### config.mk
export PLATFORM = ihp-sg13g2
export DESIGN_NAME = dmem_arbiter
export DESIGN_NICKNAME = d
export VERILOG_FILES = /design/src/rtl/dmem_arbiter_pkg.sv /design/src/rtl/dmem_misalign_chk.sv /design/src/rtl/dmem_arbiter.sv
export SDC_FILE = /design/constraint.sdc
export NUM_CORES = 1
export LEC_CHECK = 0
export BUFFER_PORTS_ARGS = -buffer_cell sg13g2_buf_2
export CORE_MARGIN = 17
export CORE_UTILIZATION = 40
export CTS_CLUSTER_DIAMETER = 50
export DETAILED_ROUTE_END_ITERATION = 8
export GPL_ROUTABILITY_DRIVEN = 0
export PLACE_DENSITY = 0.68
export SLEW_MARGIN = 5
export SYNTH_ARGS = -nofsm -noshare
export SYNTH_HDL_FRONTEND = slang
export SYNTH_SLANG_ARGS = --single-unit
### constraint.sdc
create_clock -name clock -period 1.7 [get_ports clock]
set_clock_uncertainty 0.2 [all_clocks]
set_input_delay 0.34 -clock clock [delete_from_list [all_inputs] [get_ports clock]]
set_output_delay 0.34 -clock clock [all_outputs]
set_load 0.05 [all_outputs]
### src/rtl/dmem_arbiter_pkg.sv
// rtl/dmem_arbiter_pkg.sv - shared data-memory types: access size, arbiter state, request record
package dmem_arbiter_pkg;

    typedef enum logic [1:0] {
        SZ_BYTE = 2'd0,
        SZ_HALF = 2'd1,
        SZ_WORD = 2'd2
    } mem_size_t;

    typedef enum logic [1:0] {
        IDLE   = 2'd0,
        ACCESS = 2'd1,
        RESP   = 2'd2
    } arb_state_t;

    typedef struct packed {
        logic [31:0] addr;
        logic [31:0] wdata;
        mem_size_t   size;
        logic        sext;
        logic        we;
    } mem_req_t;

endpackage

### src/rtl/dmem_misalign_chk.sv
// rtl/dmem_misalign_chk.sv - combinational alignment check for a data-memory access
//   addr_lo : address bits [1:0]
//   size    : access size
//   err     : 1 when a half access is odd or a word access is not 4-byte aligned
module dmem_misalign_chk
    import dmem_arbiter_pkg::*;
(
    input  logic [1:0] addr_lo,
    input  mem_size_t  size,
    output logic       err
);

    always_comb begin
        err = 1'b0;
        case (size)
            SZ_HALF: err = addr_lo[0];
            SZ_WORD: err = |addr_lo;
            default: err = 1'b0;
        endcase
    end

endmodule

### src/rtl/dmem_arbiter.sv
// rtl/dmem_arbiter.sv - data-memory arbiter/sequencer between the MEM stage and a debug port
//   clock, reset_n                 : clock, asynchronous active-low reset
//   pipe_* / dbg_*                 : requester ports (req held until ready/ack)
//   pipe_ready / dbg_ack           : one-cycle completion pulse per port
//   rsp_rdata, rsp_err             : response of the completing access
//   stall                          : pipe_req & ~pipe_ready
//   mem_addr/wdata/size/sext/we    : memory control, driven only during ACCESS
//   mem_rdata                      : combinational memory read data
module dmem_arbiter
    import dmem_arbiter_pkg::*;
#(
    parameter int WAIT_STATES  = 1,
    parameter int STARVE_LIMIT = 4
) (
    input  logic        clock,
    input  logic        reset_n,
    input  logic        pipe_req,
    input  logic        pipe_we,
    input  logic [31:0] pipe_addr,
    input  logic [31:0] pipe_wdata,
    input  logic [1:0]  pipe_size,
    input  logic        pipe_sext,
    input  logic        dbg_req,
    input  logic        dbg_we,
    input  logic [31:0] dbg_addr,
    input  logic [31:0] dbg_wdata,
    input  logic [1:0]  dbg_size,
    output logic        pipe_ready,
    output logic        dbg_ack,
    output logic [31:0] rsp_rdata,
    output logic        rsp_err,
    output logic        stall,
    output logic [31:0] mem_addr,
    output logic [31:0] mem_wdata,
    output logic [1:0]  mem_size,
    output logic        mem_sext,
    output logic        mem_we,
    input  logic [31:0] mem_rdata
);

    arb_state_t state, state_nxt;
    logic [3:0] wait_cnt;
    logic [3:0] starve_cnt;
    mem_req_t   req_q;
    logic       owner_dbg;

    mem_req_t   win_req;
    logic       win_err;
    logic       grant_dbg;
    logic       grant_pipe;
    logic       grant_any;
    logic       access_last;

    // Arbitration happens only in IDLE; the pipeline wins unless it is absent
    // or the debug port has been passed over STARVE_LIMIT times in a row.
    assign grant_dbg   = (state == IDLE) && dbg_req &&
                         (!pipe_req || (starve_cnt == 4'(STARVE_LIMIT)));
    assign grant_pipe  = (state == IDLE) && pipe_req && !grant_dbg;
    assign grant_any   = grant_dbg || grant_pipe;
    assign access_last = (state == ACCESS) && (wait_cnt == 4'd0);

    // Debug reads are always zero-extended.
    always_comb begin
        win_req = '{addr: pipe_addr, wdata: pipe_wdata, size: mem_size_t'(pipe_size),
                    sext: pipe_sext, we: pipe_we};
        if (grant_dbg) begin
            win_req = '{addr: dbg_addr, wdata: dbg_wdata, size: mem_size_t'(dbg_size),
                        sext: 1'b0, we: dbg_we};
        end
    end

    dmem_misalign_chk u_misalign (
        .addr_lo (win_req.addr[1:0]),
        .size    (win_req.size),
        .err     (win_err)
    );

    always_ff @(posedge clock or negedge reset_n) begin
        if (!reset_n) begin
            state <= IDLE;
        end else begin
            state <= state_nxt;
        end
    end

    always_comb begin
        state_nxt = state;
        case (state)
            IDLE: begin
                if (grant_any) begin
                    state_nxt = win_err ? RESP : ACCESS;
                end
            end
            ACCESS: begin
                if (wait_cnt == 4'd0) begin
                    state_nxt = RESP;
                end
            end
            RESP:    state_nxt = IDLE;
            default: state_nxt = IDLE;
        endcase
    end

    always_comb begin
        pipe_ready = (state == RESP) && !owner_dbg;
        dbg_ack    = (state == RESP) && owner_dbg;
        mem_we     = access_last && req_q.we;
        mem_addr   = 32'd0;
        mem_wdata  = 32'd0;
        mem_size   = 2'd0;
        mem_sext   = 1'b0;
        if (state == ACCESS) begin
            mem_addr  = req_q.addr;
            mem_wdata = req_q.wdata;
            mem_size  = req_q.size;
            mem_sext  = req_q.sext;
        end
    end

    assign stall = pipe_req && !pipe_ready;

    always_ff @(posedge clock or negedge reset_n) begin
        if (!reset_n) begin
            wait_cnt   <= 4'd0;
            starve_cnt <= 4'd0;
            req_q      <= '0;
            owner_dbg  <= 1'b0;
            rsp_rdata  <= 32'd0;
            rsp_err    <= 1'b0;
        end else begin
            if (!dbg_req || grant_dbg) begin
                starve_cnt <= 4'd0;
            end else if (grant_pipe && (starve_cnt != 4'(STARVE_LIMIT))) begin
                starve_cnt <= starve_cnt + 4'd1;
            end

            case (state)
                IDLE: begin
                    if (grant_any) begin
                        req_q     <= win_req;
                        owner_dbg <= grant_dbg;
                        wait_cnt  <= 4'(WAIT_STATES);
                        // A misaligned access completes immediately with its error.
                        if (win_err) begin
                            rsp_err   <= 1'b1;
                            rsp_rdata <= 32'd0;
                        end
                    end
                end
                ACCESS: begin
                    if (wait_cnt != 4'd0) begin
                        wait_cnt <= wait_cnt - 4'd1;
                    end else begin
                        rsp_err   <= 1'b0;
                        rsp_rdata <= req_q.we ? 32'd0 : mem_rdata;
                    end
                end
                default: ;
            endcase
        end
    end

endmodule
Yosys cells after proc, flatten, opt, wreduce, memory -nomap -nowiden
Index checks and enable logic that the tools add are counted.
- reductions and logical operators: 28
- equal/unequal tests: 11
- mux-type cells: 24
- add/sub/neg operators: 2
- operators with widths (operator ; number):
    2-to-1 mux 32 bit ; 6
    2-to-1 mux 68 bit ; 1
    case mux 32 bit (2 select lines) ; 1
    2-to-1 mux 4 bit ; 4
    logical AND 1 bit ; 10
    2-to-1 mux 2 bit ; 4
    case mux 4 bit (2 select lines) ; 1
    != test 2 bit, second input constant ; 3
    logical NOT 1 bit ; 5
    adder 4 x 1 -> 4 bit, second input constant ; 1
    equality test 2 x 1 -> 1 bit, second input constant ; 2
    equality test 2 bit, second input constant ; 2
    equality test 4 x 3 -> 1 bit, second input constant ; 1
    logical NOT 4 bit ; 1
    2-to-1 mux 1 bit ; 4
    != test 2 x 1 -> 1 bit, second input constant ; 2
    != test 4 x 3 -> 1 bit, second input constant ; 1
    case mux 1 bit (2 select lines) ; 2
    case mux 2 bit (2 select lines) ; 1
    AND reduction 2 bit ; 2
    AND reduction 4 bit ; 1
    nonzero test 2 bit ; 2
    nonzero test 4 bit ; 1
    subtractor 4 x 1 -> 4 bit, second input constant ; 1
    4 further kinds ; 6
- flip-flop bits (word level): 112
- output and inout bits: 104

Logic depth before layout (Yosys ltp)
Gate-level depths: netlist (run 1).
- depth in word-level cells: 9
- depth in mapped cells: 9

Cells and area by module
A second synthesis (run 1) with hierarchy kept.
- cells, all modules: 664
- area, all modules: 10392.8 um^2
- modules (own cells, without submodules) (module ; sequential area each (um^2) ; area each (um^2) ; cells each ; instances):
    dmem_arbiter ; 5486.7 ; 10362.0 ; 661 ; 1
    dmem_misalign_chk ; 0.0 ; 30.8 ; 3 ; 1

Worst setup path before layout (run 1)
No wires, ideal clock.
- kind: register -> output
- from: reg state[1]
- to: out stall
- buffers on the path: 0
- slack: 0.110 ns
- cell stages (with the launch flop): 4
- arrival time: 1.050 ns
- required time: 1.160 ns
- path through: dfrbpq_1 -> nor2b_1 -> nor2b_1 -> nor2_1
- longest elaborated chain between the ends: 4
- RTL lines (what ; line ; RTL):
    start, declared ; dmem_arbiter.sv:41 ; arb_state_t state, state_nxt;
    start signal, assigned ; dmem_arbiter.sv:82 ; state <= state_nxt;
    equality test 2 bit ; dmem_arbiter.sv:105 ; pipe_ready = (state == RESP) && !owner_dbg;
    logical AND 1 bit ; dmem_arbiter.sv:105 ;
    via pipe_ready ; dmem_arbiter.sv:28 ; output logic pipe_ready,
    logical NOT 1 bit ; dmem_arbiter.sv:120 ; assign stall = pipe_req && !pipe_ready;
    logical AND 1 bit ; dmem_arbiter.sv:120 ;
    end, declared ; dmem_arbiter.sv:32 ; output logic stall,
The timed path passes the listed nets, and every way through them passes these cells.

Worst setup path in the final report (run 1)
- from: reg state[0]
- to: out mem_wdata[16]
- longest elaborated chain between the ends: 2
- RTL lines (what ; line ; RTL):
    equality test 2 x 1 -> 1 bit ; dmem_arbiter.sv:112 ; if (state == ACCESS) begin
    2-to-1 mux 32 bit ; dmem_arbiter.sv:112 ;
    end, declared ; dmem_arbiter.sv:34 ; output logic [31:0] mem_wdata,
Every way passes these cells.

==> results summary, run 1 <==
The number of nets produced by synthesis came out at 696. The wire length on Metal4 came out at 283 um. In this run the vertical extent of the chip is 197.1 um.

The count of cell types in the netlist is 29. The area occupied by registers is 5490 sq um. Signal routing reaches up to Metal4.

Global routing finished with a remaining overflow of 0. The count of antenna diodes in the layout is 0. VDD sags by at most 0.01139 V. The worst endpoint required time came out at 1.16 ns. After detailed routing, the average wire length per cell comes to 30.39 um. TritonCTS built the clock tree. The critical path capture point type is an output pin. In the layout the commonest cells are sg13g2_buf_2 (239), sg13g2_mux2_1 (134), sg13g2_dfrbpq_1 (110). The aggregate global-route resource usage came out at 8.526%. The total clock sinks is 112.

Setup violations remaining at the end of the flow were counted as 0. The static power due to leakage came out at 821.9 nW. The shortest clock period the worst path allows after layout came out at 1.648 ns. The clock input transition at the sequential cells of the worst setup and hold paths came out at 0.03 ns. The multi-input gate area in the final layout came out at 4391 sq um. The kind of start point of the critical path is a flip-flop.

The relative max-transition margin came out at 88.12%. The floorplan die area is 38850 sq um. The area of the mapped netlist came out at 10640 sq um. The library cell used most frequently in the layout, excluding fill and tap cells, is sg13g2_buf_2. The worst-skew pair later-pin latency came out at 0.30 ns. The cell row count is 42. The synthesized area per cell came out at 20.27 sq um. The initial antenna violation count is 0. The flow ran to the end, but the final reports show violations. For this run, the slowest stage of the critical path takes 0.18 ns. After synthesis the netlist holds a flip-flop and latch count of 112.

The filler cells instantiated in the layout total 1286. The wire-length estimate of the detail-placed layout is 21070 um. For the worst setup path, the data arrival time is 1.11 ns. The type of the most critical hold path is input port to flip-flop. The part of the Yosys area used for sequential elements is 51.57%.

Clock tree synthesis selected as its root buffer the cell sg13g2_buf_8. The pin count of the biggest net entering global routing is 17. By startpoint and endpoint, the worst setup path is classified as flip-flop to output pin.

The count of hold-fix buffers inserted at cts came out at 0. The smallest hold slack is 0.03200 ns. The worst reg-to-reg setup slack is 0.08 ns. The ratio of final minimum period to clock period came out at 96.94%. Setup repair after global routing could not meet its margin everywhere.

The kind of cell with the highest combined delay along the critical path is buffers and inverters. The effective utilization at floorplan is 41.19%. The maximum number of buffers from clock root to sink came out at 2.

The number of top-level design ports is 275. The number of tap instances came out at 0. Among the stages of the critical path, the cell type that occurs most often is sg13g2_buf_8.

The critical path contains buffers and inverters numbering 4 combined. The number of warnings printed during yosys synthesis is 1. The max-cap check violation count came out at 0.

The via count of the first global-routing pass came out at 5312. The first-pass GRT wire length is 37730 um. The checks that failed: fanout limit.

The wire length reported by the detailed router is 26250 um. After floorplanning, the core was sized to cover 25830 sq um. The hold violation count in the final report is 0.

The total CTS buffers came out at 17. The area growth from synthesis to layout came out at 42.57%. The post-synthesis instance total came out at 525. The most used flip-flop cell after synthesis is sg13g2_dfrbpq_1. The power per unit of standard cell area is 916.3 nW/um^2.

Of all cell types, the one taking the most synthesized area is sg13g2_dfrbpq_1. The post-route Metal2 wirelength came out at 13890 um. The number of nets still failing antenna checks after routing came out at 0. The first TritonRoute pass finished after 4 iterations.

Summed over all nets, wire length on Metal3 after detailed routing comes to 12080 um. Input and output buffers added on the ports amount to 274. For this run, the post-layout net count is 1037.

The ratio of cells with drive above 1 in the final layout is 41.55%. For the pin with the worst max-slew slack, the measured transition is 0.2980 ns. Based on the critical path, the design can be clocked at up to 606.8 MHz.

The utilization after layout came out at 58.73%. Sorting the synthesized cells by area gives the leading types as sg13g2_dfrbpq_1 (52%), sg13g2_mux2_1 (23%), sg13g2_and2_1 (6.1%). Dividing the detail-routed via count by the number of cells gives 5.678.

The first routing iteration left 125 violations. The max-slew violation total from the final report came out at 0. For this design, the slowest cell found on the critical path is sg13g2_dfrbpq_2.

The H-tree depth came out at 4. Traced cell by cell, the critical path runs through nor2b_2 -> buf_8 -> buf_16 -> buf_8 -> and2_1 -> buf_8. After synthesis, the largest area contributor takes up 51.57% of total cell area. The number of max-fanout violations in the final report came out at 1. The total DRC errors in the routed layout is 0. The overall via count from detail_route came out at 4906.

The die is 197.1 um wide. The largest fanout on the critical path came out at 8.
==> final timing paths <==
check,startpoint,cells after the start,to
worst min-delay path,pipe_sext,3,req_q[1]$_DFFE_PN0P_
worst min register to register,req_q[1]$_DFFE_PN0P_,2,req_q[1]$_DFFE_PN0P_
worst max-delay path,state[0]$_DFFE_PN0P_,6,mem_wdata[16]
worst max register to register,starve_cnt[0]$_DFFE_PN0P_,7,req_q[51]$_DFFE_PN0P_
max in group asynchronous,reset_n,3,req_q[7]$_DFFE_PN0P_
min in group asynchronous,reset_n,1,req_q[45]$_DFFE_PN0P_
==> worst register-to-register path: cells and delay by family, from the launching register on <==
kind	cells	stage delay, ns
AOI/OAI and AO/OA	1	0.19
and+or+nand+nor	2	0.37
DFF	1	0.18
buffers and inverters	2	0.26
muxes	2	0.31
==> cell usage after synthesis, types with 4 or more instances <==
cell type        number
sg13g2_a21oi_1        7
sg13g2_a22oi_1       35
sg13g2_nor2b_1        6
sg13g2_buf_1         15
sg13g2_nand2_1        4
sg13g2_mux2_1       134
sg13g2_nor2_1        10
sg13g2_buf_8         12
sg13g2_o21ai_1       45
sg13g2_dfrbpq_1     112
sg13g2_and2_1        72
sg13g2_buf_2          7
sg13g2_inv_1         38
==> routing by layer <==
layer / global-route usage, % / vias to the layer above
Metal1: - / 2577
Metal3: 14.36 / 60
Metal4: 0.03412 / 0
Metal2: 20.34 / 2269
Metal5: 0 / -
==> final cells by class <==
type	count	share of cell area [%]
flip-flops and latches	112	36.19
multi-input cells	337	28.94
repair buffers	360	28.57
clock buffers	17	4.939
inverters	38	1.363
==> registers in the layout (all words and copies together) (netlist names) <==
register and flops:
req_q 68, wait_cnt 4, state 2, starve_cnt 4, owner_dbg 1, rsp_err 1, rsp_rdata 32
==> where the power goes <==
group	total, mW	internal, mW	switching (mW)
clock network	2.12	1.41	0.712
logic	6.08	2.91	3.17
registers	5.70	5.25	0.459
==> stage by stage <==
step	std cells	cell area, sq um	worst slack (ns)	TNS (ns)	total power [mW]
detailed placement	839	13510	0.02615	0	10.97
global route	864	15170	-0.02497	-0.3479	14.46
global placement	839	13510	0.07881	0	10.88
CTS	857	14470	0.0006470	0	13.31
finish	864	15170	0.05194	0	13.90
floorplan	525	10640	0.1096	0	9.295
==> kinds of logic after synthesis <==
group | share of synthesized area, %
muxes | 23.04
buffers and inverters | 7.350
DFF | 51.57
xor gates and xnor gates | 0.2728
and+or+nand+nor | 9.396
AOI/OAI and AO/OA | 8.377
==> timing repair <==
action / CTS / global route
pin swaps: 0 / 9
resized for setup: 35 / 92
endpoints found under the setup margin: 59 / 86
cloned: 0 / 0
endpoints found under the hold margin: 0 / 0
setup buffers: 1 / 7
No activity file was read; power rests on OpenSTA's default activity.
==> run 2, diff against run 1 <==
--- a/config.mk
+++ b/config.mk
@@ -5,13 +5,14 @@
 export SDC_FILE = /design/constraint.sdc
 export NUM_CORES = 1
 export LEC_CHECK = 0
+export ABC_AREA = 1
 export BUFFER_PORTS_ARGS = -buffer_cell sg13g2_buf_2
 export CORE_MARGIN = 17
 export CORE_UTILIZATION = 40
 export CTS_CLUSTER_DIAMETER = 50
 export DETAILED_ROUTE_END_ITERATION = 8
 export GPL_ROUTABILITY_DRIVEN = 0
-export PLACE_DENSITY = 0.68
+export PLACE_DENSITY = 0.69
 export SLEW_MARGIN = 5
 export SYNTH_ARGS = -nofsm -noshare
 export SYNTH_HDL_FRONTEND = slang
==> run 2 against run 1 <==
Net effect: the run still ends with fanout limit unresolved; sequential cell count unchanged; setup slack lost 0.00075 ns; sequential share of layout area shrank 0.92 points; synthesized cell count up 30%.
==> results summary, run 2 <==
The flow ran to the end, but the final reports show violations. The checks that failed: fanout limit. Of all cell types, the one taking the most synthesized area is sg13g2_dfrbpq_1.

At the later pin of the worst-skew pair, clock insertion delay measures 0.30 ns. The total clock sinks is 112. The hold violation count in the final report is 0. The number of max-fanout violations in the final report came out at 1. Counting instances in the post-synthesis netlist gives the leading cell types as sg13g2_nand2_1 (121), sg13g2_dfrbpq_1 (112), sg13g2_inv_1 (82).

The number of warnings printed during yosys synthesis is 1. The total CTS buffers came out at 17. In this run the core area contains 41 standard-cell rows.

After clock tree synthesis, the clock-pin slew on the worst setup and hold paths is 0.03 ns. After the last flow step, the layout net total stands at 1229. In the post-synthesis netlist, the biggest area contributors are sg13g2_dfrbpq_1 (53%), sg13g2_nand2_1 (8.5%), sg13g2_a22oi_1 (6.8%). The total area inside the core boundary comes to 24770 sq um. For this run, the number of standard cells in the final layout without fillers is 1056. After detailed routing, the average wire length per cell comes to 27.65 um. The most used flip-flop cell after synthesis is sg13g2_dfrbpq_1. The max-cap check violation count came out at 0.

The H-tree depth came out at 4. The critical path crosses 7 cells after its start point. The via count of the first global-routing pass came out at 6196.

The synthesized netlist devotes 23.37% of its cell area to simple gates. For this run, the register share of the synthesized area comes to 53.21%. The clock tree root buffer cell is sg13g2_buf_8. STA puts the critical path data arrival time at 1.11 ns.

The register with the most flip-flops in the layout has 68 of them. The aggregate global-route resource usage is 9.826%. The multiplexer share of the synthesized area is 0.1760%. Of the total synthesized cell area, the portion taken by XOR and XNOR cells is 0.1408%. The effective utilization at floorplan is 41.63%. In the layout the commonest cells are sg13g2_buf_2 (246), sg13g2_nand2_1 (121), sg13g2_dfrbpq_1 (111).

The total global routing overflow is 0. The dominant combinational cell family by area after synthesis is simple AND/OR/NAND/NOR gates. The most frequent cell after synthesis is sg13g2_nand2_1. The register with the most flip-flops in the final layout is req_q. The initial antenna violation count is 0. The shortest clock period the worst path allows after layout is 1.649 ns. The finished layout cell area is 15560 sq um. The pin count of the biggest net entering global routing came out at 17. Setup repair after global routing could not meet its margin everywhere.

The post-synthesis register bit count is 112. The count of input and output buffers is 274. The total DRC errors in the routed layout is 0. Setup total negative slack on the finished layout was measured at 0 ns. The x dimension of the die is 194.6 um. In this run the remaining antenna-violating nets after routing total 0. The number of top-level design ports came out at 275.

In this run the cell area measured after placement is 13340 sq um. The floorplan step defined a die boundary enclosing 37860 sq um. The worst endpoint required time came out at 1.16 ns. The worst hold path cell count came out at 3.

The static power due to leakage is 722.4 nW. Of the post-synthesis cell area, the dominant cell type holds 53.21%. Measured against its own limit, the worst slew margin works out to 91.83%. The height of the die is 194.6 um. The ratio of cells with drive above 1 in the final layout came out at 40.63%. The overall power consumption is 14.85 mW.

The critical path capture point type is an output pin. Using the TritonRoute via totals, the vias-per-cell ratio works out to 5.623. The kind of start point of the critical path is a flip-flop.

The cell type of the slowest stage on the worst timing path is sg13g2_dfrbpq_2. The number of buffer and inverter instances along the worst setup path came out at 5. TritonCTS built the clock tree. The maximum number of buffers from clock root to sink is 2. The utilization after layout is 62.83%.

The area growth from synthesis to layout is 50.91%. The maximum clock frequency is 606.5 MHz. In this run the mean area of a mapped cell was 15.14 sq um. For this block, the initial DRC count from the detailed router was 333. The critical path is of the flip-flop to output pin type. The largest fanout on the critical path is 8.

The critical path goes through inv_4 -> nor2_2 -> inv_4 -> buf_16 -> buf_16 -> nor2_2 -> buf_8. The transition time at the pin with the least slew margin is 0.2050 ns. The number of placed cells counting well taps is 1017. The number of nets produced by synthesis is 852.

The count of cell types in the netlist came out at 26. The maximum VDD drop came out at 0.02137 V. In the final layout, the registers with the most flip-flops are req_q (68), rsp_rdata (32). Leaving out fill and tap cells, the most frequent cell in the layout is sg13g2_buf_2.

The final setup violation count is 0. The wire length reported by the detailed router is 29200 um. The length in cells of the worst reg-to-reg path came out at 14.

The ratio of final minimum period to clock period came out at 96.99%. The total half-perimeter wirelength after legalization and detailed placement came out at 23020 um. The max-slew violation total from the final report came out at 0.

The count of antenna diodes in the layout is 0. The post-synthesis instance total is 681. The overall via count from detail_route came out at 5938. The min-delay analysis places its worst path in the category input port to flip-flop. The first-pass GRT wire length is 42880 um.

The number of tap instances is 0. The area of the mapped netlist came out at 10310 sq um. For this run, the slowest stage of the critical path takes 0.20 ns. The number of detailed-routing iterations run before antenna repair came out at 5. On the critical path the largest part of the delay comes from buffers and inverters. Summing the areas of all compound-gate instances in the mapped netlist gives 13.68% of the synthesized area.

The power per unit of standard cell area came out at 954.0 nW/um^2.
[run 2: cell families after synthesis]
family / count (synthesis)
simple gates: 291
flops: 112
xor+xnor: 1
mux: 1
compound gates: 142
buf+inv: 134
[run 2: through the flow]
stage / setup slack, ns / hold slack, ns
detailed placement: -0.04551 / 0.08072
floorplan: 0.007865 / 0.06613
finish: 0.05120 / 0.01628
global placement: 0.01293 / 0.07459
global route: -0.07033 / 0.003216
CTS: -0.01422 / 0.0008294
[run 2: timing repair]
action,4_1_cts,5_1_grt
gates resized for setup,100,77
setup endpoints to repair,67,93
pin swaps,2,9
endpoints found under the hold margin,13,4
cloned,0,0
setup buffers,1,4
hold buffers,13,4
[run 2: layer usage]
metal / routed length [um] / track usage [%] / vias up
Metal4: 677 / 0 / 2
Metal3: 14300 / 17.35 / 139
Metal5: 1 / 0 / -
Metal1: - / - / 3080
Metal2: 14220 / 22.47 / 2717
[run 2: worst paths after layout]
path                                           start                         to  slack (ns)
hold reg to reg            rsp_rdata[20]$_DFFE_PN0P_  rsp_rdata[20]$_DFFE_PN0P_        0.08
max in group asynchronous                    reset_n  rsp_rdata[14]$_DFFE_PN0P_        0.78
setup / recovery                state[0]$_DFFE_PN0P_               mem_wdata[0]        0.05
hold / removal                           dbg_addr[9]      req_q[45]$_DFFE_PN0P_        0.02
min in group asynchronous                    reset_n      req_q[14]$_DFFE_PN0P_        0.11
setup reg to reg                state[1]$_DFFE_PN0P_   rsp_rdata[7]$_DFFE_PN0P_        0.13
[run 2: power by group]
group	internal [mW]	total [mW]	switching, mW
Sequential	5.22	5.53	0.312
Combinational	2.88	7.20	4.31
Clock	1.41	2.12	0.709
[run 2: cell type report]
class | count | area, sq um
repair buffers | 407 | 4821
inverters | 85 | 479.0
clock buffers | 17 | 749.3
flip-flops and latches | 112 | 5489
fillers | 1248 | 9208
multi-input cells | 435 | 4026
[run 2: tightest hold or removal path: cells and delay by family]
kind	cells	cell delay (ns)
and+or+nand+nor	1	0.03
buffers and inverters	1	0.06
AOI/OAI and AO/OA	1	0.05
==> run 3, diff against run 2 <==
--- a/config.mk
+++ b/config.mk
@@ -11,8 +11,8 @@
 export CORE_UTILIZATION = 40
 export CTS_CLUSTER_DIAMETER = 50
 export DETAILED_ROUTE_END_ITERATION = 8
-export GPL_ROUTABILITY_DRIVEN = 0
 export PLACE_DENSITY = 0.69
+export RECOVER_POWER = 100
 export SLEW_MARGIN = 5
 export SYNTH_ARGS = -nofsm -noshare
 export SYNTH_HDL_FRONTEND = slang
==> run 3 against run 2 <==
Net effect: largest cell class unchanged; clock-buffer cell count unchanged; the flow still finishes with violations (fanout limit); critical path type unchanged; register-to-register slack worse by 0.04 ns; critical endpoint is now mem_wdata[2]; first-iteration DRC count down 12%.
==> results summary, run 3 (synthesis results as in run 2) <==
The die is 194.6 um wide. The checks that failed: fanout limit. The violation count after the first detailed-routing iteration is 292. The flip-flop count of the largest register, all copies and words added came out at 68. The kind of cell with the highest combined delay along the critical path is buffers and inverters.

The worst setup path is captured at an output pin. The layout has 1263 filler cells. The max-cap check violation count is 0.

Summed over all layers, the global routing overflow is 0. The finished layout cell area came out at 15480 sq um. The total CTS buffers is 17.

The overall via count from detail_route came out at 5912. Tap insertion was completed with 0 tapcells. The placeable core region came out at 24770 sq um. Counting flops per register, the top entry is req_q. In this design, the stage delay of the slowest critical-path cell is 0.20 ns. Static timing analysis puts the maximum clock frequency at 603.2 MHz. Wires add up to 29140 um. The number of detailed-routing iterations run before antenna repair is 5.

The internal power summed over all cells came out at 9.435 mW. The root buffer cell chosen for the clock tree is sg13g2_buf_8. The total clock sinks came out at 112. The maximum number of buffers from clock root to sink came out at 2. The slowest stage of the critical path belongs to the cell sg13g2_dfrbpq_2. The worst setup path is of the flip-flop to output pin kind. Setup violations remaining at the end of the flow were counted as 0.

The relative max-transition margin is 90.45%. The total net switching power is 5.320 mW. In the layout the commonest cells are sg13g2_buf_2 (205), sg13g2_nand2_1 (122), sg13g2_dfrbpq_1 (111).

The pre-CTS setup slack came out at -0.04551 ns. Per report_power, the combinational group accounts for 48.2% of the total. The power per unit of standard cell area came out at 953.3 nW/um^2. The first global-routing pass estimated 42880 um of wire. The number of buffer and inverter instances along the worst setup path is 4. The net count of the finished layout is 1229. The number of nets still failing antenna checks after routing is 0. The cell row count came out at 41. 275 I/O pins were placed. The count of antenna diodes in the layout came out at 0.

The aggregate global-route resource usage is 9.826%. Buffers placed on the I/O ports in this run total 274. The TritonCTS clock tree is built.

Net switching is 36.05% of the power. Once placement finished, the instance area stood at 13340 sq um. The ratio of cells with drive above 1 in the final layout is 36.55%. The setup TNS came out at 0 ns. The leading cell type in the layout, fill and taps excluded is sg13g2_buf_2.

The ratio of final minimum period to clock period is 97.51%. The congestion estimate from routability-driven global placement came to 0.6175. The total DRC errors in the routed layout came out at 0. Walking the worst path, the cells encountered are inv_4 -> nor2_2 -> inv_4 -> buf_2 -> nor2_1 -> buf_4. From synthesis to final layout, the design area changed by 50.09%. The worst setup path is launched from a flip-flop.

The transition time at the pin with the least slew margin is 0.2396 ns. The routed design could run at a clock period as short as 1.658 ns. The arrival time at the worst endpoint came out at 1.12 ns. After detailed routing, the number of vias per cell comes to 5.598.

The clock input transition at the sequential cells of the worst setup and hold paths is 0.03 ns. The maximum VDD drop is 0.02173 V. The worst hold path belongs to the class input port to flip-flop. The run finished, with violations left. Once detailed placement completed, the half-perimeter wirelength came to 23020 um. The largest fanout on the critical path came out at 7. Entering global routing, the biggest net connects 17 pins. The initial antenna violation count was 0. The hold violation count in the final report is 0. The via count of the first global-routing pass came out at 6196.

In the final layout, the registers with the most flip-flops are req_q (68), rsp_rdata (32). The final worst slack is 0.04226 ns. For the worst setup path, the data required time is 1.16 ns.

The max-slew violation total from the final report came out at 0. The H-tree was split into 4 levels. The effective utilization at floorplan is 41.63%. The worst-skew pair later-pin latency came out at 0.30 ns.

The portion of total power attributed to the clock network came out at 14.4%. The floorplan die area came out at 37860 sq um. Setup repair after global routing could not meet its margin everywhere. The height of the die came out at 194.6 um.

The sequential fraction of design power came out at 37.5%. The number of max-fanout violations in the final report came out at 1. The static power due to leakage is 721.9 nW. The detail-routed net length per standard cell is 27.59 um. The most frequent cell on the critical path is sg13g2_inv_4.
[run 3: layer usage]
layer | vias to the layer above | routed length, um | track usage (%) | part of all wire (%)
Metal1 | 3088 | - | - | -
Metal2 | 2701 | 14290 | 22.47 | 49
Metal3 | 121 | 14250 | 17.35 | 49
Metal4 | 2 | 596 | 0 | 2.0
Metal5 | - | 1 | 0 | 0.0034
[run 3: layout make-up]
class	instances	area, sq um	area share (%)
Inverter	85	479.0	3.095
Multi-Input combinational cell	435	4023	25.99
Timing Repair Buffer	407	4739	30.62
Sequential cell	112	5489	35.46
Clock buffer	17	749.3	4.841
[run 3: final timing paths]
check / startpoint / to / slack, ns / cells after the start
max in group asynchronous: reset_n / req_q[35]$_DFFE_PN0P_ / 0.57 / 3
worst max register to register: state[1]$_DFFE_PN0P_ / rsp_rdata[7]$_DFFE_PN0P_ / 0.09 / 14
worst min register to register: rsp_rdata[14]$_DFFE_PN0P_ / rsp_rdata[14]$_DFFE_PN0P_ / 0.08 / 2
min in group asynchronous: reset_n / req_q[14]$_DFFE_PN0P_ / 0.21 / 1
worst max-delay path: state[0]$_DFFE_PN0P_ / mem_wdata[2] / 0.04 / 6
worst min-delay path: dbg_addr[9] / req_q[45]$_DFFE_PN0P_ / 0.02 / 3
[run 3: per-stage QoR]
step / std cells / utilization (%) / total power [mW] / hold slack (ns)
floorplan: 681 / - / 9.474 / 0.06613
global placement: 1017 / 53.86 / 11.25 / 0.07459
detailed placement: 1017 / 53.86 / 11.31 / 0.08072
CTS: 1048 / 60.14 / 14.08 / 0.0008294
global route: 1056 / 62.48 / 15.40 / 0.003216
finish: 1056 / 62.48 / 14.76 / 0.01632
[run 3: what timing repair did]
action / CTS / global route
gates resized for setup: 100 / 77
setup endpoints to repair: 67 / 93
pin swaps: 2 / 9
hold endpoints to repair: 13 / 4
gates cloned: 0 / 0
hold buffers: 13 / 4
setup buffers: 1 / 4
[run 3: power by group through the flow]
stage | clock network, mW | logic [mW] | registers (mW)
floorplan | 0 | 3.44 | 6.03
global placement | 0 | 5.71 | 5.54
detailed placement | 0 | 5.75 | 5.56
CTS | 2.15 | 6.39 | 5.54
global route | 2.25 | 7.55 | 5.60
finish | 2.12 | 7.11 | 5.53
[run 3: worst min-delay path, stage by stage]
cell,delay [ns]
sg13g2_buf_2,0.06
sg13g2_nand2_1,0.03
sg13g2_a22oi_1,0.05
